This run uses the ASAP7 PDK with modified .lib files. The gates' delay, capacitance and power values were changed, so the results differ from those of the original ASAP7. The other PDK files (.lef, .gds, wire RC) are unchanged.

### config.mk
export PLATFORM = asap7
export DESIGN_NAME = alu_pipe
export DESIGN_NICKNAME = d
export VERILOG_FILES = /design/src/rtl/alu_pkg.sv /design/src/rtl/alu_mul_seq.sv /design/src/rtl/alu_pipe.sv
export SDC_FILE = /design/constraint.sdc
export NUM_CORES = 1
export LEC_CHECK = 0
export ABC_CLOCK_PERIOD_IN_PS = 1340
export BC_NLDM_LIB_FILES = /design/modified/asap7sc7p5t_AO_RVT_FF_nldm_211120.lib /design/modified/asap7sc7p5t_INVBUF_RVT_FF_nldm_220122.lib /design/modified/asap7sc7p5t_OA_RVT_FF_nldm_211120.lib /design/modified/asap7sc7p5t_SIMPLE_RVT_FF_nldm_211120.lib /design/modified/asap7sc7p5t_SEQ_RVT_FF_nldm_220123.lib
export BUFFER_PORTS_ARGS = -buffer_cell BUFx2_ASAP7_75t_R
export CAP_MARGIN = 20
export CORE_ASPECT_RATIO = 1.25
export CORE_MARGIN = 1
export CORE_UTILIZATION = 50
export CORNER = BC
export CTS_CLUSTER_SIZE = 24
export DETAILED_ROUTE_END_ITERATION = 7
export PLACE_DENSITY = 0.79
export SETUP_SLACK_MARGIN = 40.0
export SYNTH_ARGS = -nofsm -noshare
export SYNTH_HDL_FRONTEND = slang
export SYNTH_SLANG_ARGS = --single-unit
### constraint.sdc
# times in ps, capacitances in fF
create_clock -name clk -period 1340 [get_ports clk]
set_input_delay 67 -clock clk [delete_from_list [all_inputs] [get_ports clk]]
set_output_delay 67 -clock clk [all_outputs]
set_load 5 [all_outputs]
### src/rtl/alu_pkg.sv
// Shared definitions for the pipelined ALU: op codes, FSM states and flag bit positions.
// Op codes 0-7 match the original combinational 8-bit ALU.
package alu_pkg;

  localparam logic [3:0] OP_AND   = 4'h0;
  localparam logic [3:0] OP_OR    = 4'h1;
  localparam logic [3:0] OP_XOR   = 4'h2;
  localparam logic [3:0] OP_NOTA  = 4'h3;
  localparam logic [3:0] OP_ADD   = 4'h4;
  localparam logic [3:0] OP_SUB   = 4'h5;
  localparam logic [3:0] OP_INC   = 4'h6;
  localparam logic [3:0] OP_DEC   = 4'h7;
  localparam logic [3:0] OP_ADC   = 4'h8;
  localparam logic [3:0] OP_SBC   = 4'h9;
  localparam logic [3:0] OP_SHL   = 4'hA;
  localparam logic [3:0] OP_SHR   = 4'hB;
  localparam logic [3:0] OP_ASR   = 4'hC;
  localparam logic [3:0] OP_CMP   = 4'hD;
  localparam logic [3:0] OP_MUL   = 4'hE;
  localparam logic [3:0] OP_PASSB = 4'hF;

  typedef enum logic [1:0] {
    ST_IDLE = 2'd0,
    ST_MUL  = 2'd1,
    ST_DONE = 2'd2
  } state_e;

  localparam int unsigned FLAG_C = 0;
  localparam int unsigned FLAG_Z = 1;
  localparam int unsigned FLAG_V = 2;
  localparam int unsigned FLAG_N = 3;
  localparam int unsigned FLAG_W = 4;

endpackage

### src/rtl/alu_mul_seq.sv
// Sequential shift-add unsigned multiplier. The first partial product is taken on the
// start edge, so the full product is ready after WIDTH clock edges in total.
module alu_mul_seq
  import alu_pkg::*;
#(
  parameter int WIDTH = 8
) (
  input  logic               clk,
  input  logic               rst,
  input  logic               start_i,
  input  logic [WIDTH-1:0]   a_i,
  input  logic [WIDTH-1:0]   b_i,
  output logic               last_o,
  output logic [2*WIDTH-1:0] prod_o
);

  localparam int CW = $clog2(WIDTH + 1);

  logic [2*WIDTH-1:0] acc_q, acc_d;
  logic [2*WIDTH-1:0] mcand_q, mcand_d;
  logic [WIDTH-1:0]   mplier_q, mplier_d;
  logic [CW-1:0]      cnt_q, cnt_d;
  logic               run_q, run_d;

  // Iteration step: add shifted multiplicand when the current multiplier bit is set.
  always_comb begin
    acc_d    = acc_q;
    mcand_d  = mcand_q;
    mplier_d = mplier_q;
    cnt_d    = cnt_q;
    run_d    = run_q;
    if (start_i) begin
      acc_d    = b_i[0] ? {{WIDTH{1'b0}}, a_i} : {(2*WIDTH){1'b0}};
      mcand_d  = {{(WIDTH-1){1'b0}}, a_i, 1'b0};
      mplier_d = b_i >> 1;
      cnt_d    = CW'(WIDTH - 1);
      run_d    = 1'b1;
    end else if (run_q) begin
      acc_d    = mplier_q[0] ? (acc_q + mcand_q) : acc_q;
      mcand_d  = mcand_q << 1;
      mplier_d = mplier_q >> 1;
      cnt_d    = cnt_q - CW'(1);
      run_d    = (cnt_q != CW'(1));
    end else begin
      run_d    = 1'b0;
    end
  end

  // Multiplier state; reset aborts an operation in flight.
  always_ff @(posedge clk) begin
    if (rst) begin
      acc_q    <= {(2*WIDTH){1'b0}};
      mcand_q  <= {(2*WIDTH){1'b0}};
      mplier_q <= {WIDTH{1'b0}};
      cnt_q    <= {CW{1'b0}};
      run_q    <= 1'b0;
    end else begin
      acc_q    <= acc_d;
      mcand_q  <= mcand_d;
      mplier_q <= mplier_d;
      cnt_q    <= cnt_d;
      run_q    <= run_d;
    end
  end

  assign last_o = run_q && (cnt_q == CW'(1));
  assign prod_o = acc_q;

endmodule

### src/rtl/alu_pipe.sv
// Handshaked ALU with registered result/flags, carry-chained ADC/SBC and a
// multi-cycle multiply. The flags register doubles as the architectural carry.
module alu_pipe
  import alu_pkg::*;
#(
  parameter int WIDTH  = 8,
  parameter int MUL_EN = 1
) (
  input  logic             clk,
  input  logic             rst,
  input  logic             in_valid,
  output logic             in_ready,
  input  logic [WIDTH-1:0] a,
  input  logic [WIDTH-1:0] b,
  input  logic [3:0]       op,
  output logic             out_valid,
  input  logic             out_ready,
  output logic [WIDTH-1:0] res,
  output logic             c_out,
  output logic             zero,
  output logic             ovf,
  output logic             neg,
  output logic             busy
);

  localparam int M = WIDTH - 1;

  state_e             state_q, state_d;
  logic [WIDTH-1:0]   res_q, res_d;
  logic [FLAG_W-1:0]  flags_q, flags_d;
  logic               out_valid_q, out_valid_d;

  logic               out_free_s, accept_s, mul_start_s, mul_last_s;
  logic               load_alu_s, load_mul_s;
  logic [2*WIDTH-1:0] prod_s;
  logic [WIDTH-1:0]   alu_res_s, opb_s;
  logic [WIDTH:0]     sum_s;
  logic               alu_c_s, alu_v_s, arith_s, sub_s, cin_s, clr_s;

  assign out_free_s  = !out_valid_q || out_ready;
  assign in_ready    = (state_q == ST_IDLE) && out_free_s;
  assign accept_s    = in_valid && in_ready;
  assign mul_start_s = accept_s && (op == OP_MUL) && (MUL_EN != 0);
  assign load_alu_s  = accept_s && !mul_start_s;
  assign load_mul_s  = (state_q == ST_DONE) && out_free_s;

  alu_mul_seq #(.WIDTH(WIDTH)) u_mul (
    .clk     (clk),
    .rst     (rst),
    .start_i (mul_start_s),
    .a_i     (a),
    .b_i     (b),
    .last_o  (mul_last_s),
    .prod_o  (prod_s)
  );

  // Single-cycle datapath; CMP leaves the difference in alu_res_s for flag generation only.
  always_comb begin
    alu_res_s = {WIDTH{1'b0}};
    alu_c_s   = 1'b0;
    alu_v_s   = 1'b0;
    opb_s     = b;
    arith_s   = 1'b0;
    sub_s     = 1'b0;
    cin_s     = 1'b0;
    clr_s     = 1'b0;
    sum_s     = {(WIDTH+1){1'b0}};
    case (op)
      OP_AND:   alu_res_s = a & b;
      OP_OR:    alu_res_s = a | b;
      OP_XOR:   alu_res_s = a ^ b;
      OP_NOTA:  alu_res_s = ~a;
      OP_ADD:   arith_s = 1'b1;
      OP_SUB:   begin arith_s = 1'b1; sub_s = 1'b1; end
      OP_INC:   begin arith_s = 1'b1; opb_s = {{M{1'b0}}, 1'b1}; end
      OP_DEC:   begin arith_s = 1'b1; sub_s = 1'b1; opb_s = {{M{1'b0}}, 1'b1}; end
      OP_ADC:   begin arith_s = 1'b1; cin_s = flags_q[FLAG_C]; end
      OP_SBC:   begin arith_s = 1'b1; sub_s = 1'b1; cin_s = flags_q[FLAG_C]; end
      OP_SHL:   begin alu_res_s = {a[M-1:0], 1'b0}; alu_c_s = a[M]; end
      OP_SHR:   begin alu_res_s = {1'b0, a[M:1]}; alu_c_s = a[0]; end
      OP_ASR:   begin alu_res_s = {a[M], a[M:1]}; alu_c_s = a[0]; end
      OP_CMP:   begin arith_s = 1'b1; sub_s = 1'b1; end
      OP_MUL:   begin alu_res_s = b; clr_s = 1'b1; end
      OP_PASSB: alu_res_s = b;
      default:  alu_res_s = {WIDTH{1'b0}};
    endcase
    if (arith_s) begin
      if (sub_s) begin
        sum_s   = {1'b0, a} - {1'b0, opb_s} - {{WIDTH{1'b0}}, cin_s};
        alu_v_s = (a[M] != opb_s[M]) && (sum_s[M] != a[M]);
      end else begin
        sum_s   = {1'b0, a} + {1'b0, opb_s} + {{WIDTH{1'b0}}, cin_s};
        alu_v_s = (a[M] == opb_s[M]) && (sum_s[M] != a[M]);
      end
      alu_res_s = sum_s[M:0];
      alu_c_s   = sum_s[WIDTH];
    end else begin
      sum_s = {(WIDTH+1){1'b0}};
    end
  end

  // Output register, flags register and control FSM next state.
  always_comb begin
    state_d     = state_q;
    res_d       = res_q;
    flags_d     = flags_q;
    out_valid_d = out_valid_q;
    if (load_alu_s) begin
      res_d           = (op == OP_CMP) ? res_q : alu_res_s;
      flags_d[FLAG_C] = alu_c_s;
      flags_d[FLAG_V] = alu_v_s;
      flags_d[FLAG_Z] = !clr_s && (alu_res_s == {WIDTH{1'b0}});
      flags_d[FLAG_N] = !clr_s && alu_res_s[M];
      out_valid_d     = 1'b1;
    end else if (load_mul_s) begin
      res_d           = prod_s[M:0];
      flags_d[FLAG_C] = |prod_s[2*WIDTH-1:WIDTH];
      flags_d[FLAG_V] = 1'b0;
      flags_d[FLAG_Z] = (prod_s[M:0] == {WIDTH{1'b0}});
      flags_d[FLAG_N] = prod_s[M];
      out_valid_d     = 1'b1;
    end else if (out_ready) begin
      out_valid_d = 1'b0;
    end else begin
      out_valid_d = out_valid_q;
    end
    case (state_q)
      ST_IDLE: state_d = mul_start_s ? ST_MUL : ST_IDLE;
      ST_MUL:  state_d = mul_last_s ? ST_DONE : ST_MUL;
      ST_DONE: state_d = load_mul_s ? ST_IDLE : ST_DONE;
      default: state_d = ST_IDLE;
    endcase
  end

  // State and output registers.
  always_ff @(posedge clk) begin
    if (rst) begin
      state_q     <= ST_IDLE;
      res_q       <= {WIDTH{1'b0}};
      flags_q     <= {FLAG_W{1'b0}};
      out_valid_q <= 1'b0;
    end else begin
      state_q     <= state_d;
      res_q       <= res_d;
      flags_q     <= flags_d;
      out_valid_q <= out_valid_d;
    end
  end

  assign out_valid = out_valid_q;
  assign res       = res_q;
  assign c_out     = flags_q[FLAG_C];
  assign zero      = flags_q[FLAG_Z];
  assign ovf       = flags_q[FLAG_V];
  assign neg       = flags_q[FLAG_N];
  assign busy      = (state_q != ST_IDLE);

endmodule

### asap7_excerpts/config.mk
# Excerpt of asap7/config.mk
# The design's config.mk overrides what is set with ?=.
export DONT_USE_CELLS          = *x1p*_ASAP7* *xp*_ASAP7*
export DONT_USE_CELLS          += SDF* ICG*
export PLACE_DENSITY ?= 0.60
export MIN_ROUTING_LAYER       ?= M2
export MIN_CLK_ROUTING_LAYER   ?= M4
export MAX_ROUTING_LAYER       ?= M7
### asap7_excerpts/tech.lef
# Excerpt of asap7/lef/asap7_tech_1x_201209.lef
LAYER M1
  TYPE ROUTING ;
  DIRECTION VERTICAL ;
  PITCH 0.036 ;
  WIDTH 0.018 ;
END M1
LAYER M2
  TYPE ROUTING ;
  DIRECTION HORIZONTAL ;
  WIDTH 0.018 ;
  PITCH 0.045 0.036 ;
END M2
LAYER M3
  TYPE ROUTING ;
  DIRECTION VERTICAL ;
  PITCH 0.036 ;
  WIDTH 0.018 ;
END M3
LAYER M4
  TYPE ROUTING ;
  DIRECTION HORIZONTAL ;
  PITCH 0.048 ;
  WIDTH 0.024 ;
END M4
LAYER M5
  TYPE ROUTING ;
  DIRECTION VERTICAL ;
  PITCH 0.048 ;
  WIDTH 0.024 ;
END M5
LAYER M6
  TYPE ROUTING ;
  DIRECTION HORIZONTAL ;
  PITCH 0.064 ;
  WIDTH 0.032 ;
END M6
LAYER M7
  TYPE ROUTING ;
  DIRECTION VERTICAL ;
  PITCH 0.064 ;
  WIDTH 0.032 ;
  TYPE ROUTING ;
  DIRECTION VERTICAL ;
END M7
# Excerpt of asap7/lef/asap7sc7p5t_28_R_1x_220121a.lef
SITE asap7sc7p5t
  CLASS CORE ;
  SIZE 0.054 BY 0.270 ;
END asap7sc7p5t
### asap7_excerpts/setRC.tcl
# Excerpt of asap7/setRC.tcl
# Resistance in kohm and capacitance in fF, per um of wire. Final timing uses extracted values instead.
set_layer_rc -layer M2 -resistance 4.62311E-02 -capacitance 1.84542E-01
set_layer_rc -layer M3 -resistance 3.63251E-02 -capacitance 1.53955E-01
set_layer_rc -layer M4 -resistance 2.03083E-02 -capacitance 1.89434E-01
set_layer_rc -layer M5 -resistance 1.93005E-02 -capacitance 1.71593E-01
set_layer_rc -layer M6 -resistance 1.18619E-02 -capacitance 1.76146E-01
set_layer_rc -layer M7 -resistance 1.25311E-02 -capacitance 1.47030E-01
set_wire_rc -signal -resistance 3.23151E-02 -capacitance 1.73323E-01
set_wire_rc -clock -resistance 5.13971E-02 -capacitance 1.44549E-01
### asap7_excerpts/modified/cells.lib
/* Modified .lib (not the original ASAP7 values) */
/* Excerpt of the modified library that the flow read. Cells: for some kinds of gate, the type with
   the most total area after synthesis of run 1. Some cells of the worst setup path after layout of
   run 1 are included. Delay tables are given for some arcs of that path, cut to the rows and
   columns near its slews and loads. Where several tables fit an arc's edges, the slowest sets its
   delay; tables that set no delay on this path are left out. The other tables are samples, cut to
   their first index points. All files have the units and conditions of the first. Everything else
   is left out. */
/* /design/modified/asap7sc7p5t_AO_RVT_FF_nldm_211120.lib (modified) */
library (asap7sc7p5t_AO_RVT_FF_nldm_211120) {
  delay_model : table_lookup;
  capacitive_load_unit (1,ff);
  leakage_power_unit : "1pW";
  time_unit : "1ps";
  voltage_unit : "1V";
  input_threshold_pct_fall : 50;
  input_threshold_pct_rise : 50;
  nom_voltage : 0.77;
  output_threshold_pct_fall : 50;
  output_threshold_pct_rise : 50;
  slew_lower_threshold_pct_fall : 10;
  slew_lower_threshold_pct_rise : 10;
  slew_upper_threshold_pct_fall : 90;
  slew_upper_threshold_pct_rise : 90;
  lu_table_template (delay_template_7x7_x1) {
    variable_1 : input_net_transition;
    variable_2 : total_output_net_capacitance;
  }
  cell (AO21x1_ASAP7_75t_R) {
    area : 0.08748;
    leakage_power () {
      value : 56.5904;
    }
    pin (Y) {
      direction : output;
      function : "(A1 * A2) + (B)";
      max_capacitance : 46.08;
    }
    pin (A1) {
      direction : input;
      capacitance : 0.706809;
    }
    pin (A2) {
      direction : input;
      capacitance : 0.722957;
    }
    pin (B) {
      direction : input;
      capacitance : 0.723288;
    }
  }
  cell (AO221x1_ASAP7_75t_R) {
    area : 0.1458;
    pin (Y) {
      direction : output;
      function : "(A1 * A2) + (B1 * B2) + (C)";
      max_capacitance : 46.08;
      timing () {
        related_pin : "A2";
        timing_sense : positive_unate;
        timing_type : combinational;
        when : "(A1 * !B1 * !B2 * !C)";
        cell_rise (delay_template_7x7_x1) {
          index_1 ("10, 20");
          index_2 ("1.44, 2.88, 5.76");
          values ( \
            "32.5594, 38.7036, 49.8553", \
            "35.2618, 41.3714, 52.5192" \
          );
        }
      }
    }
    pin (A1) {
      direction : input;
      capacitance : 0.597814;
    }
    pin (A2) {
      direction : input;
      capacitance : 0.558842;
    }
    pin (B1) {
      direction : input;
      capacitance : 0.650296;
    }
    pin (B2) {
      direction : input;
      capacitance : 0.612848;
    }
    pin (C) {
      direction : input;
      capacitance : 0.60923;
    }
  }
}
/* /design/modified/asap7sc7p5t_INVBUF_RVT_FF_nldm_220122.lib (modified) */
library (asap7sc7p5t_INVBUF_RVT_FF_nldm_211120) {
  lu_table_template (delay_template_7x7_x1) {
    variable_1 : input_net_transition;
    variable_2 : total_output_net_capacitance;
  }
  cell (BUFx2_ASAP7_75t_R) {
    area : 0.0729;
    leakage_power () {
      value : 108.723;
    }
    pin (Y) {
      direction : output;
      function : "A";
      max_capacitance : 92.16;
      timing () {
        related_pin : "A";
        timing_sense : positive_unate;
        timing_type : combinational;
        cell_rise (delay_template_7x7_x1) {
          index_1 ("5, 10");
          index_2 ("5.76, 11.52, 23.04, 46.08");
          values ( \
            "23.0963, 32.4083, 50.7142, 87.1852", \
            "24.9426, 34.2529, 52.5538, 89.0202" \
          );
        }
      }
    }
    pin (A) {
      direction : input;
      capacitance : 0.577042;
    }
  }
  cell (INVx1_ASAP7_75t_R) {
    area : 0.04374;
    leakage_power () {
      value : 28.0499;
    }
    pin (Y) {
      direction : output;
      function : "!A";
      max_capacitance : 46.08;
    }
    pin (A) {
      direction : input;
      capacitance : 0.587996;
    }
  }
  cell (INVx2_ASAP7_75t_R) {
    area : 0.05832;
    pin (Y) {
      direction : output;
      function : "!A";
      max_capacitance : 92.16;
      timing () {
        related_pin : "A";
        timing_sense : negative_unate;
        timing_type : combinational;
        cell_fall (delay_template_7x7_x1) {
          index_1 ("40, 80, 160, 320");
          index_2 ("2.88, 5.76, 11.52");
          values ( \
            "17.5526, 25.5432, 37.5085", \
            "22.1694, 32.7894, 49.145", \
            "27.4975, 41.7108, 63.2791", \
            "32.9741, 52.2156, 81.196" \
          );
        }
      }
    }
    pin (A) {
      direction : input;
      capacitance : 1.13559;
    }
  }
}
/* /design/modified/asap7sc7p5t_OA_RVT_FF_nldm_211120.lib (modified) */
library (asap7sc7p5t_OA_RVT_FF_nldm_211120) {
  lu_table_template (delay_template_7x7_x1) {
    variable_1 : input_net_transition;
    variable_2 : total_output_net_capacitance;
  }
  power_lut_template (power_template_7x7_x1) {
    variable_1 : input_transition_time;
    variable_2 : total_output_net_capacitance;
  }
  cell (OA211x2_ASAP7_75t_R) {
    area : 0.11664;
    leakage_power () {
      value : 79.1064;
    }
    pin (Y) {
      direction : output;
      function : "(A1 * B * C) + (A2 * B * C)";
      max_capacitance : 92.16;
      timing () {
        related_pin : "A1";
        timing_sense : positive_unate;
        timing_type : combinational;
        cell_rise (delay_template_7x7_x1) {
          index_1 ("5, 10");
          index_2 ("1.44, 2.88");
          values ( \
            "18.5846, 21.3538", \
            "19.9476, 22.6248" \
          );
        }
      }
      internal_power () {
        related_pin : "C";
        when : "(!A1 * A2 * B)";
        rise_power (power_template_7x7_x1) {
          index_1 ("5, 10, 20");
          index_2 ("1.44, 2.88");
          values ( \
            "0.186241, 0.191109", \
            "0.184514, 0.189217", \
            "0.18237, 0.186344" \
          );
        }
      }
    }
    pin (A1) {
      direction : input;
      capacitance : 0.503284;
    }
    pin (A2) {
      direction : input;
      capacitance : 0.53049;
    }
    pin (B) {
      direction : input;
      capacitance : 0.406426;
    }
    pin (C) {
      direction : input;
      capacitance : 0.415953;
    }
  }
}
/* /design/modified/asap7sc7p5t_SIMPLE_RVT_FF_nldm_211120.lib (modified) */
library (asap7sc7p5t_SIMPLE_RVT_FF_nldm_250407) {
  lu_table_template (delay_template_7x7) {
    variable_1 : input_net_transition;
    variable_2 : total_output_net_capacitance;
  }
  power_lut_template (power_template_7x7) {
    variable_1 : input_transition_time;
    variable_2 : total_output_net_capacitance;
  }
  cell (AND2x2_ASAP7_75t_R) {
    area : 0.08748;
    cell_leakage_power : 63.0588;
    leakage_power () {
      value : 63.0588;
    }
    pin (Y) {
      direction : output;
      function : "(A * B)";
      max_capacitance : 92.16;
    }
    pin (A) {
      direction : input;
      capacitance : 0.593803;
    }
    pin (B) {
      direction : input;
      capacitance : 0.605862;
    }
  }
  cell (AND4x1_ASAP7_75t_R) {
    area : 0.10206;
    pin (Y) {
      direction : output;
      function : "(A * B * C * D)";
      max_capacitance : 46.08;
      timing () {
        related_pin : "C";
        timing_sense : positive_unate;
        timing_type : combinational;
        cell_rise (delay_template_7x7) {
          index_1 ("5, 10");
          index_2 ("0.72, 1.44");
          values ( \
            "18.0438, 20.4967", \
            "18.6828, 21.1378" \
          );
        }
      }
    }
    pin (A) {
      direction : input;
      capacitance : 0.69047;
    }
    pin (B) {
      direction : input;
      capacitance : 0.644552;
    }
    pin (C) {
      direction : input;
      capacitance : 0.642717;
    }
    pin (D) {
      direction : input;
      capacitance : 0.661559;
    }
  }
  cell (FAx1_ASAP7_75t_R) {
    area : 0.20412;
    pin (CON) {
      direction : output;
      function : "(!A * !B) + (!A * !CI) + (!B * !CI)";
      max_capacitance : 46.08;
      timing () {
        related_pin : "B";
        timing_sense : negative_unate;
        timing_type : combinational;
        when : "(!A * CI)";
        cell_rise (delay_template_7x7) {
          index_1 ("5, 10, 20");
          index_2 ("2.88, 5.76, 11.52");
          values ( \
            "30.7677, 47.9936, 82.2264", \
            "32.4595, 49.7644, 84.0472", \
            "35.9738, 53.3767, 87.7316" \
          );
        }
      }
    }
    pin (SN) {
      direction : output;
      function : "(A * B * !CI) + (A * !B * CI) + (!A * B * CI) + (!A * !B * !CI)";
      max_capacitance : 46.08;
    }
    pin (A) {
      direction : input;
      capacitance : 1.83895;
    }
    pin (B) {
      direction : input;
      capacitance : 2.01778;
    }
    pin (CI) {
      direction : input;
      capacitance : 1.48616;
    }
  }
  cell (MAJx2_ASAP7_75t_R) {
    area : 0.13122;
    cell_leakage_power : 88.6966;
    leakage_power () {
      value : 88.6966;
    }
    pin (Y) {
      direction : output;
      function : "(A * B) + (A * C) + (B * C)";
      max_capacitance : 92.16;
    }
    pin (A) {
      direction : input;
      capacitance : 0.59408;
    }
    pin (B) {
      direction : input;
      capacitance : 1.12563;
    }
    pin (C) {
      direction : input;
      capacitance : 0.969354;
    }
  }
  cell (NAND2x1_ASAP7_75t_R) {
    area : 0.08748;
    cell_leakage_power : 49.6555;
    leakage_power () {
      value : 49.6555;
    }
    pin (Y) {
      direction : output;
      function : "(!A) + (!B)";
      max_capacitance : 46.08;
      timing () {
        related_pin : "A";
        timing_sense : negative_unate;
        timing_type : combinational;
        cell_rise (delay_template_7x7) {
          index_1 ("5, 10, 20");
          index_2 ("0.72, 1.44");
          values ( \
            "8.37534, 10.5378", \
            "10.1455, 12.3209", \
            "13.2778, 15.8662" \
          );
        }
      }
      internal_power () {
        related_pin : "B";
        rise_power (power_template_7x7) {
          index_1 ("5, 10, 20");
          index_2 ("0.72, 1.44, 2.88");
          values ( \
            "0.279711, 0.305815, 0.329699", \
            "0.255113, 0.277761, 0.304103", \
            "0.246417, 0.259966, 0.278142" \
          );
        }
      }
    }
    pin (A) {
      direction : input;
      capacitance : 1.18688;
    }
    pin (B) {
      direction : input;
      capacitance : 1.1886;
    }
  }
  cell (NOR2x1_ASAP7_75t_R) {
    area : 0.08748;
    cell_leakage_power : 29.8174;
    leakage_power () {
      value : 29.8174;
    }
    pin (Y) {
      direction : output;
      function : "(!A * !B)";
      max_capacitance : 46.08;
      timing () {
        related_pin : "A";
        timing_sense : negative_unate;
        timing_type : combinational;
        cell_rise (delay_template_7x7) {
          index_1 ("5, 10, 20");
          index_2 ("0.72, 1.44, 2.88");
          values ( \
            "7.96274, 10.1797, 14.5158", \
            "9.39302, 11.6807, 16.0385", \
            "11.2357, 13.9633, 18.8055" \
          );
        }
      }
    }
    pin (A) {
      direction : input;
      capacitance : 1.23107;
    }
    pin (B) {
      direction : input;
      capacitance : 1.24773;
    }
  }
  cell (OR3x1_ASAP7_75t_R) {
    area : 0.08748;
    cell_leakage_power : 45.8682;
    leakage_power () {
      value : 45.8682;
    }
    pin (Y) {
      direction : output;
      function : "(A) + (B) + (C)";
      max_capacitance : 46.08;
    }
    pin (A) {
      direction : input;
      capacitance : 0.764823;
    }
    pin (B) {
      direction : input;
      capacitance : 0.717429;
    }
    pin (C) {
      direction : input;
      capacitance : 0.756134;
    }
  }
  cell (OR3x2_ASAP7_75t_R) {
    area : 0.10206;
    pin (Y) {
      direction : output;
      function : "(A) + (B) + (C)";
      max_capacitance : 92.16;
      timing () {
        related_pin : "C";
        timing_sense : positive_unate;
        timing_type : combinational;
        cell_fall (delay_template_7x7) {
          index_1 ("20, 40, 80");
          index_2 ("11.52, 23.04");
          values ( \
            "37.8983, 50.53", \
            "40.6845, 53.3098", \
            "45.1286, 57.9386" \
          );
        }
      }
    }
    pin (A) {
      direction : input;
      capacitance : 0.765848;
    }
    pin (B) {
      direction : input;
      capacitance : 0.717367;
    }
    pin (C) {
      direction : input;
      capacitance : 0.752787;
    }
  }
  cell (XNOR2x2_ASAP7_75t_R) {
    area : 0.16038;
    cell_leakage_power : 101.881;
    leakage_power () {
      value : 101.881;
    }
    pin (Y) {
      direction : output;
      function : "(A * B) + (!A * !B)";
      max_capacitance : 92.16;
      timing () {
        related_pin : "A";
        timing_sense : non_unate;
        timing_type : combinational;
        cell_rise (delay_template_7x7) {
          index_1 ("5, 10");
          index_2 ("1.44, 2.88, 5.76");
          values ( \
            "29.4441, 32.6638, 38.4444", \
            "31.0848, 34.3122, 40.0869" \
          );
        }
      }
    }
    pin (A) {
      direction : input;
      capacitance : 0.919904;
    }
    pin (B) {
      direction : input;
      capacitance : 0.862189;
    }
  }
}
/* /design/modified/asap7sc7p5t_SEQ_RVT_FF_nldm_220123.lib (modified) */
library (asap7sc7p5t_SEQ_RVT_FF_nldm_220123) {
  lu_table_template (delay_template_7x7) {
    variable_1 : input_net_transition;
    variable_2 : total_output_net_capacitance;
  }
  power_lut_template (passive_power_template_7x1) {
    variable_1 : input_transition_time;
  }
  cell (DFFHQNx1_ASAP7_75t_R) {
    area : 0.2916;
    leakage_power () {
      value : 183.852;
    }
    pin (QN) {
      direction : output;
      function : "IQN";
      max_capacitance : 46.08;
      timing () {
        related_pin : "CLK";
        timing_sense : non_unate;
        timing_type : rising_edge;
        cell_rise (delay_template_7x7) {
          index_1 ("5, 10, 20");
          index_2 ("0.72, 1.44, 2.88");
          values ( \
            "29.3668, 32.265, 37.0036", \
            "30.7352, 33.5988, 38.3428", \
            "32.9658, 35.8657, 40.6035" \
          );
        }
      }
    }
    pin (CLK) {
      direction : input;
      capacitance : 0.448929;
      internal_power () {
        when : "(!D * !QN)";
        fall_power (passive_power_template_7x1) {
          index_1 ("5, 10");
          values ( \
            "0.613148, 0.608199" \
          );
        }
      }
    }
    pin (D) {
      direction : input;
      capacitance : 0.534361;
    }
    ff (IQN,IQNN) {
      clocked_on : "CLK";
      next_state : "!D";
    }
  }
}
Results with the modified .lib:
The excerpt's cells in the synthesized netlist of run 1.
Instances and area: DFFHQNx1 (number 58, area of all instances 16.913 µm²); OA211x2 (number 50, area of all instances 5.832 µm²); NAND2x1 (number 52, area of all instances 4.549 µm²); AO21x1 (number 43, area of all instances 3.762 µm²); XNOR2x2 (number 23, area of all instances 3.689 µm²); BUFx2 (number 49, area of all instances 3.572 µm²); AND2x2 (number 40, area of all instances 3.499 µm²); INVx1 (number 67, area of all instances 2.931 µm²); MAJx2 (number 20, area of all instances 2.624 µm²); OR3x1 (number 28, area of all instances 2.449 µm²); AO221x1 (number 14, area of all instances 2.041 µm²); FAx1 (number 9, area of all instances 1.837 µm²); NOR2x1 (number 18, area of all instances 1.575 µm²); AND4x1 (number 12, area of all instances 1.225 µm²); INVx2 (number 2, area of all instances 0.117 µm²); OR3x2 (number 1, area of all instances 0.102 µm²); types not in the excerpt (25) (number 168, area of all instances 20.237 µm²); all cells (number 654, area of all instances 76.953 µm²).

Worst setup path after layout of run 1, arc by arc. Loads are pin plus wire capacitance. Wire resistance can move a delay away from a plain table lookup.

Path type: input to register. Arrival at the input port: 67.0 ps.

Arc by arc: BUFx2 (pins A -> Y, transitions rise -> rise, input wire delay 0.0 ps, input slew 0.1 ps, fanout 23, output load 22.40 fF, cell delay 46.1 ps, arrival at the output 113.1 ps); INVx2 (pins A -> Y, transitions rise -> fall, input wire delay 2.9 ps, input slew 89.0 ps, fanout 6, output load 4.74 fF, cell delay 29.7 ps, arrival at the output 145.8 ps); OR3x2 (pins C -> Y, transitions fall -> fall, input wire delay 0.2 ps, input slew 42.3 ps, fanout 15, output load 14.49 fF, cell delay 43.3 ps, arrival at the output 189.3 ps); AND2x2 (pins B -> Y, transitions fall -> fall, input wire delay 1.0 ps, input slew 41.0 ps, fanout 2, output load 4.14 fF, cell delay 23.6 ps, arrival at the output 213.9 ps); FAx1 (pins B -> CON, transitions fall -> rise, input wire delay 0.2 ps, input slew 12.8 ps, fanout 7, output load 6.73 fF, cell delay 56.3 ps, arrival at the output 270.4 ps); AO21x1 (pins A2 -> Y, transitions rise -> rise, input wire delay 0.6 ps, input slew 109.4 ps, fanout 1, output load 0.76 fF, cell delay 33.7 ps, arrival at the output 304.7 ps); AO32x1 (pins B1 -> Y, transitions rise -> rise, input wire delay 0.1 ps, input slew 13.9 ps, fanout 2, output load 2.31 fF, cell delay 34.8 ps, arrival at the output 339.5 ps); AO21x2 (pins A2 -> Y, transitions rise -> rise, input wire delay 0.2 ps, input slew 27.8 ps, fanout 5, output load 4.94 fF, cell delay 36.7 ps, arrival at the output 376.4 ps); AO32x1 (pins A1 -> Y, transitions rise -> rise, input wire delay 0.3 ps, input slew 27.7 ps, fanout 1, output load 0.70 fF, cell delay 30.7 ps, arrival at the output 407.4 ps); INVx1 (pins A -> Y, transitions rise -> fall, input wire delay 0.1 ps, input slew 14.5 ps, fanout 1, output load 1.60 fF, cell delay 13.0 ps, arrival at the output 420.4 ps); FAx1 (pins CI -> CON, transitions fall -> rise, input wire delay 0.1 ps, input slew 16.1 ps, fanout 2, output load 1.56 fF, cell delay 24.9 ps, arrival at the output 445.5 ps); FAx1 (pins CON -> SN, transitions rise -> fall, input wire delay 0.0 ps, input slew 44.1 ps, fanout 1, output load 0.67 fF, cell delay 16.2 ps, arrival at the output 461.7 ps); INVx1 (pins A -> Y, transitions fall -> rise, input wire delay 0.0 ps, input slew 29.8 ps, fanout 1, output load 0.65 fF, cell delay 13.6 ps, arrival at the output 475.3 ps); AO221x1 (pins A2 -> Y, transitions rise -> rise, input wire delay 0.0 ps, input slew 15.7 ps, fanout 2, output load 1.49 fF, cell delay 34.3 ps, arrival at the output 509.7 ps); AND4x1 (pins A -> Y, transitions rise -> rise, input wire delay 0.1 ps, input slew 21.5 ps, fanout 1, output load 0.69 fF, cell delay 19.5 ps, arrival at the output 529.2 ps); AND4x1 (pins C -> Y, transitions rise -> rise, input wire delay 0.0 ps, input slew 9.0 ps, fanout 1, output load 0.57 fF, cell delay 18.0 ps, arrival at the output 547.3 ps); OA211x2 (pins A1 -> Y, transitions rise -> rise, input wire delay 0.0 ps, input slew 8.0 ps, fanout 1, output load 0.77 fF, cell delay 18.1 ps, arrival at the output 565.5 ps).

Arrival: 565.6 ps. Required time: 1387.9 ps. Path slack: 822.3 ps.

Results with the modified .lib:
==> results.json, run 1 <==
{
  "fin_setup_tns_ps": 0,
  "avgViaCountPerCell": 7.94,
  "io_buffers": 38,
  "cts_setup_buffers": 0,
  "ant_nets": 0,
  "stdcell_count": 752,
  "wl_per_cell_microns": 2.14,
  "io_pins": 39,
  "worstMarginPinSlew_ps": 241,
  "grt_pass1_vias": 5429,
  "clkTransAtPathRegs_ps": 18,
  "maxSlewViolCount": 0,
  "hpwl_microns": 1200,
  "m2_usage": 0.217,
  "worstPathArrival_ps": 566,
  "yosysTopAreaCell": "DFFHQNx1",
  "hold_viol": 0,
  "die_h_microns": 15.9,
  "dp_cells": 736,
  "initial_core_util": 0.505,
  "use_m3": 0.199,
  "cts_tree": "done",
  "postSynth.asyncResetShare": 0,
  "finalCritPeriodShare": 0.386,
  "die_x_microns": 13.1,
  "grt_util_all_layers": 0.0952,
  "internal-power_uw": 105,
  "drv_cap": 0,
  "synth_nets": 687,
  "synth.distinct_cells": 41,
  "cp-start-kind": "input pin",
  "skew_ps": 3.73,
  "layout_commonest_cell": "INVx1",
  "gp_congestion": 0.618,
  "cp_max_fo": 23,
  "p_leak_uw": 0.0427,
  "cts_max_path_buffers": 2,
  "synth_area_sq_um": 77.0,
  "synth_area_leaders": "DFFHQNx1 (22%), OA211x2 (7.6%), NAND2x1 (5.9%)",
  "cp.required_ps": 1388,
  "grt_overflow_total": 0,
  "firstDrtPassIters": 4,
  "layout-drive-gt1-share": 0.395,
  "p_switching_uw": 60.1,
  "finalPower_uw": 165,
  "die_area_sq_um": 208,
  "numCtsBuffers": 9,
  "maxSlewHeadroom": 0.247,
  "critPathKind": "input pin to flip-flop",
  "status": "complete, no violations",
  "rows": 51,
  "yosysWarnings": 1,
  "fmax_ghz": 1.93,
  "endpoint_kind": "flip-flop",
  "grt_max_degree": 36,
  "ys_ff_latch": 58,
  "ctsHtreeMaxLevel": 3,
  "period_needed_ps": 518,
  "drtIter0Drc": 192,
  "power.density_nw_per_um2": 2060,
  "setup_viol": 0,
  "ir_drop_uv": 1410,
  "min_path_type": "input pin to flip-flop",
  "cts_hold_buf": 0,
  "busiest_layer": "M2",
  "final_nets": 678,
  "grt_pass1_wl_microns": 2590,
  "final_cell_mix": "INVx1 (67), DFFHQNx1 (58), NAND2x1 (52)",
  "area_delta_synth_final_pct": 3.87,
  "antenna_cells": 0,
  "num_vias": 5971,
  "rsz0062_at_grt": "no",
  "cts-root-buf": "BUFx4",
  "grt_util_m4": 0.0245,
  "fp.coreArea_sq_um": 152,
  "comb_power_share": 0.364,
  "ys.flop_type": "DFFHQNx1",
  "synth_area_per_cell_sq_um": 0.118,
  "netlist_instances": 654,
  "cts_resized": 0,
  "yosys.area.top_type_share": 0.220,
  "wirelength_microns": 1610,
  "yosysSeqAreaShare": 0.220,
  "post-route-drc-count": 0,
  "clock_power_share": 0.273,
  "clock_latency_ps": 56,
  "pwr-share-seq": 0.364,
  "cts_num_sinks": 58,
  "p_sw_frac": 0.365
}
==> final timing paths <==
| check | start | endpoint | slack (ps) | cells after the start |
|---|---|---|---|---|
| max | op[1] | flags_q[1]$_SDFFE_PP0P_ | 822 | 16 |
| min | out_ready | out_valid$_SDFFE_PP0P_ | 40 | 3 |
| max reg2reg | flags_q[0]$_SDFFE_PP0P_ | flags_q[1]$_SDFFE_PP0P_ | 906 | 13 |
| min reg2reg | res[1]$_SDFFE_PP0P_ | res[1]$_SDFFE_PP0P_ | 42 | 1 |
==> kinds of logic after synthesis <==
kind of cell,Yosys count,share of synthesized area
compound gates,201,0.315
xor+xnor,29,0.0604
fa+ha+maj,29,0.0580
buf+inv,127,0.0985
flops,58,0.220
simple gates,210,0.248
==> final cells by class <==
type / instances / area, sq um
fillers: 755 / 72.5
multi-input cells: 469 / 52.5
flip-flops and latches: 58 / 16.9
inverters: 69 / 3.05
well taps: 102 / 2.97
repair buffers: 38 / 2.77
clock buffers: 9 / 0.919
clock inverters: 7 / 0.846
==> stage by stage <==
step           hold WS (ps)  utilization  setup WS, ps  instance area (sq um)
3_5_place_dp           41.3        0.513           769                   78.2
6_report               39.5        0.524           822                   79.9
4_1_cts                38.4        0.524           830                   79.9
3_3_place_gp           40.3        0.513           777                   78.2
5_1_grt                39.1        0.524           816                   79.9
2_1_floorplan          38.9            -           848                   77.0
==> layer usage <==
metal / up-vias / wire length, microns
M7: - / 0
M6: 0 / 0
M5: 0 / 29
M4: 32 / 173
M3: 401 / 836
M2: 3261 / 570
M1: 2277 / -
==> cells in the mapped netlist (all sizes together), types with 9 or more instances <==
cell type and count:
INV 69, BUF 58, DFFHQN 58, NAND2 52, OA211 50, AO21 45, AND2 40, OR3 29
OA21 26, AND3 24, XNOR2 23, MAJ 20, AO32 19, OR2 19, NOR2 18, AO221 15
AND4 12, OAI21 12, OR4 10, FA 9
==> worst max-delay path: stages <==
cell and delay, ps:
BUFx2 46, INVx2 30, OR3x2 43, AND2x2 24, FAx1 56, AO21x1 34
AO32x1 35, AO21x2 37, AO32x1 31, INVx1 13, FAx1 41, INVx1 14
AO221x1 34, AND4x1 20, AND4x1 18, OA211x2 18
==> state kept, by name, indices dropped and copies added, names as in the netlist <==
register and count:
u_mul.run_q 1, u_mul.cnt_q 4, u_mul.mplier_q 7, res 8, state_q 2, flags_q 4
out_valid 1, u_mul.mcand_q 15, u_mul.prod_o 16
==> power by group through the flow <==
stage / logic [uW] / clock network (uW) / registers, uW
finish: 59.9 / 44.9 / 59.9
global placement: 58.8 / 0 / 62.0
CTS: 59.5 / 45.1 / 59.9
global route: 61.9 / 47.2 / 60.0
floorplan: 54.0 / 0 / 61.1
detailed placement: 59.4 / 0 / 62.1
Note: power is estimated with default switching activity, not from simulation.
==> inputs of run 2 (changes only) <==
--- a/config.mk
+++ b/config.mk
@@ -5,7 +5,7 @@
 export SDC_FILE = /design/constraint.sdc
 export NUM_CORES = 1
 export LEC_CHECK = 0
-export ABC_CLOCK_PERIOD_IN_PS = 1340
+export ABC_CLOCK_PERIOD_IN_PS = 460
 export BC_NLDM_LIB_FILES = /design/modified/asap7sc7p5t_AO_RVT_FF_nldm_211120.lib /design/modified/asap7sc7p5t_INVBUF_RVT_FF_nldm_220122.lib /design/modified/asap7sc7p5t_OA_RVT_FF_nldm_211120.lib /design/modified/asap7sc7p5t_SIMPLE_RVT_FF_nldm_211120.lib /design/modified/asap7sc7p5t_SEQ_RVT_FF_nldm_220123.lib
 export BUFFER_PORTS_ARGS = -buffer_cell BUFx2_ASAP7_75t_R
 export CAP_MARGIN = 20
@@ -15,7 +15,7 @@
 export CORNER = BC
 export CTS_CLUSTER_SIZE = 24
 export DETAILED_ROUTE_END_ITERATION = 7
-export PLACE_DENSITY = 0.79
+export PLACE_DENSITY = 0.81
 export SETUP_SLACK_MARGIN = 40.0
 export SYNTH_ARGS = -nofsm -noshare
 export SYNTH_HDL_FRONTEND = slang
==> constraint.sdc (replaced) <==
# times in ps, capacitances in fF
create_clock -name clk -period 460 [get_ports clk]
set_input_delay 23 -clock clk [delete_from_list [all_inputs] [get_ports clk]]
set_output_delay 23 -clock clk [all_outputs]
set_load 5 [all_outputs]
Results with the modified .lib:
==> results.json, run 2 (same netlist as run 1, synthesis figures left out) <==
{
  "status": "complete, no violations",
  "numCtsBuffers": 9,
  "ctsHtreeMaxLevel": 3,
  "grt_pass1_vias": 5575,
  "cts_max_path_buffers": 2,
  "skew_ps": 3.71,
  "drv_cap": 0,
  "maxSlewHeadroom": 0.579,
  "final_nets": 694,
  "worstPathArrival_ps": 459,
  "cp-start-kind": "flip-flop",
  "setup_viol": 0,
  "grt_pass1_wl_microns": 2640,
  "ir_drop_uv": 4120,
  "comb_power_share": 0.352,
  "fp.coreArea_sq_um": 152,
  "clkTransAtPathRegs_ps": 18,
  "p_leak_uw": 0.0448,
  "rows": 51,
  "firstDrtPassIters": 4,
  "placed_area_sq_um": 79.5,
  "crit_path_cell_trace": "OR4x1, FAx1, AO21x1, AO32x1, AO21x2, AO32x1, INVx2, FAx1, INVx1, AO221x1, AND4x1, AND4x1, OA211x2",
  "crit_slowest_cell": "FAx1",
  "cts_num_sinks": 58,
  "endpoint_kind": "flip-flop",
  "gp_congestion": 0.621,
  "pwr-share-seq": 0.346,
  "min_path_type": "input pin to flip-flop",
  "cp_max_fo": 5,
  "critPathKind": "flip-flop to flip-flop",
  "die_x_microns": 13.1,
  "internal-power_uw": 333,
  "rsz0062_at_grt": "yes",
  "cts_tree": "done",
  "critPathTopFamily": "compound AO/OA/AOI/OAI gates",
  "hold_viol": 0,
  "p_switching_uw": 171,
  "grt_overflow_total": 0,
  "finalCritPeriodShare": 0.892,
  "wirelength_microns": 1650,
  "critical_path_buf_inv_count": 2,
  "layout_commonest_cell": "INVx1",
  "grt_max_degree": 33,
  "drtIter0Drc": 228,
  "initial_core_util": 0.505,
  "area_delta_synth_final_pct": 5.84,
  "grt_util_all_layers": 0.0981,
  "post-route-drc-count": 0,
  "fin_setup_tns_ps": 0,
  "worstMarginPinSlew_ps": 135,
  "hpwl_microns": 1230,
  "cpPeakStageDelay_ps": 42,
  "wl_m3_microns": 873,
  "wl_per_cell_microns": 2.15,
  "cp.required_ps": 508,
  "avgViaCountPerCell": 7.86,
  "io_pins": 39,
  "clock_power_share": 0.302,
  "layout-drive-gt1-share": 0.413,
  "cts_resized": 0,
  "die_area_sq_um": 208,
  "power.density_nw_per_um2": 6200,
  "period_needed_ps": 410,
  "antenna_cells": 0,
  "dr_wl_m4_microns": 183,
  "maxSlewViolCount": 0,
  "largest_reg_flops": 16,
  "fmax_ghz": 2.44,
  "p_sw_frac": 0.339,
  "ant_nets": 0,
  "fillers": 731,
  "final_cell_mix": "INVx1 (65), DFFHQNx1 (58), NAND2x1 (52)",
  "cts-root-buf": "BUFx4",
  "clock_latency_ps": 57,
  "num_vias": 6036,
  "io_buffers": 38,
  "stdcell_area_sq_um": 81.4,
  "wl_m2_microns": 556,
  "die_h_microns": 15.9
}
==> run 2: changes by cell type in the layout (fill, tap and decap cells not counted) <==
cell          change
BUFx3            +15
CKINVDCx5p33      -1
BUFx12            +2
BUFx2             +1
INVx5             -1
INVx1             -2
AND2x4            +1
INVx2             +2
AND2x2            -1
==> run 2: worst register-to-register path, delay by kind of cell, from the launching register on <==
family / cells / stage delay [ps]
AO/OA/AOI/OAI: 6 / 182
adder cells (fa/ha/maj): 2 / 84
AND/OR/NAND/NOR: 3 / 71
flip-flops: 1 / 41
buffers and inverters: 2 / 25
==> run 2: repair_timing <==
| action | CTS | global route |
|---|---|---|
| hold buffers | 1 | 0 |
| endpoints found under the setup margin | 0 | 1 |
| hold endpoints to repair | 1 | 0 |
| setup buffers | 0 | 1 |
==> run 2: layout make-up <==
type	instances	area, sq um	share of cell area
clock buffers	11	1.39	0.0170
clock inverters	5	0.423	0.00519
inverters	69	3.08	0.0378
multi-input cells	469	52.5	0.645
flip-flops and latches	58	16.9	0.208
well taps	102	2.97	0.0365
repair buffers	54	4.16	0.0510
==> run 2: metal layers <==
layer / track usage / part of all wire / vias up
M7: 0 / 0 / -
M6: 0 / 0 / 0
M5: 0.0221 / 0.021 / 0
M4: 0.0282 / 0.11 / 37
M3: 0.213 / 0.53 / 421
M2: 0.210 / 0.34 / 3269
M1: - / - / 2309
==> run 2: stage by stage <==
step | worst slack, ps | hold slack (ps) | instances | power [uW] | util
after floorplan | 40.4 | 38.9 | 654 | 337 | -
after global placement | 34.2 | 40.1 | 750 | 354 | 0.521
after detailed placement | 30.3 | 41.8 | 750 | 357 | 0.521
after CTS | 52.3 | 1.64 | 767 | 504 | 0.534
after global routing | 39.1 | 1.54 | 768 | 518 | 0.534
final | 49.9 | 2.75 | 768 | 505 | 0.534
==> run 2: power groups by stage <==
| stage | Combinational, uW | Sequential, uW | Clock, uW |
|---|---|---|---|
| after floorplan | 159 | 178 | 0 |
| after global placement | 174 | 181 | 0 |
| after detailed placement | 176 | 181 | 0 |
| after CTS | 176 | 175 | 153 |
| after global routing | 184 | 175 | 159 |
| final | 178 | 175 | 152 |
==> run 2: path summary, 6_finish.rpt <==
kind | cells after the start | endpoint | startpoint | slack, ps
setup reg to reg | 13 | flags_q[1]$_SDFFE_PP0P_ | flags_q[0]$_SDFFE_PP0P_ | 50
hold / removal | 2 | u_mul.mplier_q[6]$_SDFFE_PP0P_ | rst | 3
hold reg to reg | 2 | u_mul.prod_o[15]$_SDFFE_PP0P_ | u_mul.prod_o[15]$_SDFFE_PP0P_ | 42
setup / recovery | 13 | flags_q[1]$_SDFFE_PP0P_ | flags_q[0]$_SDFFE_PP0P_ | 50
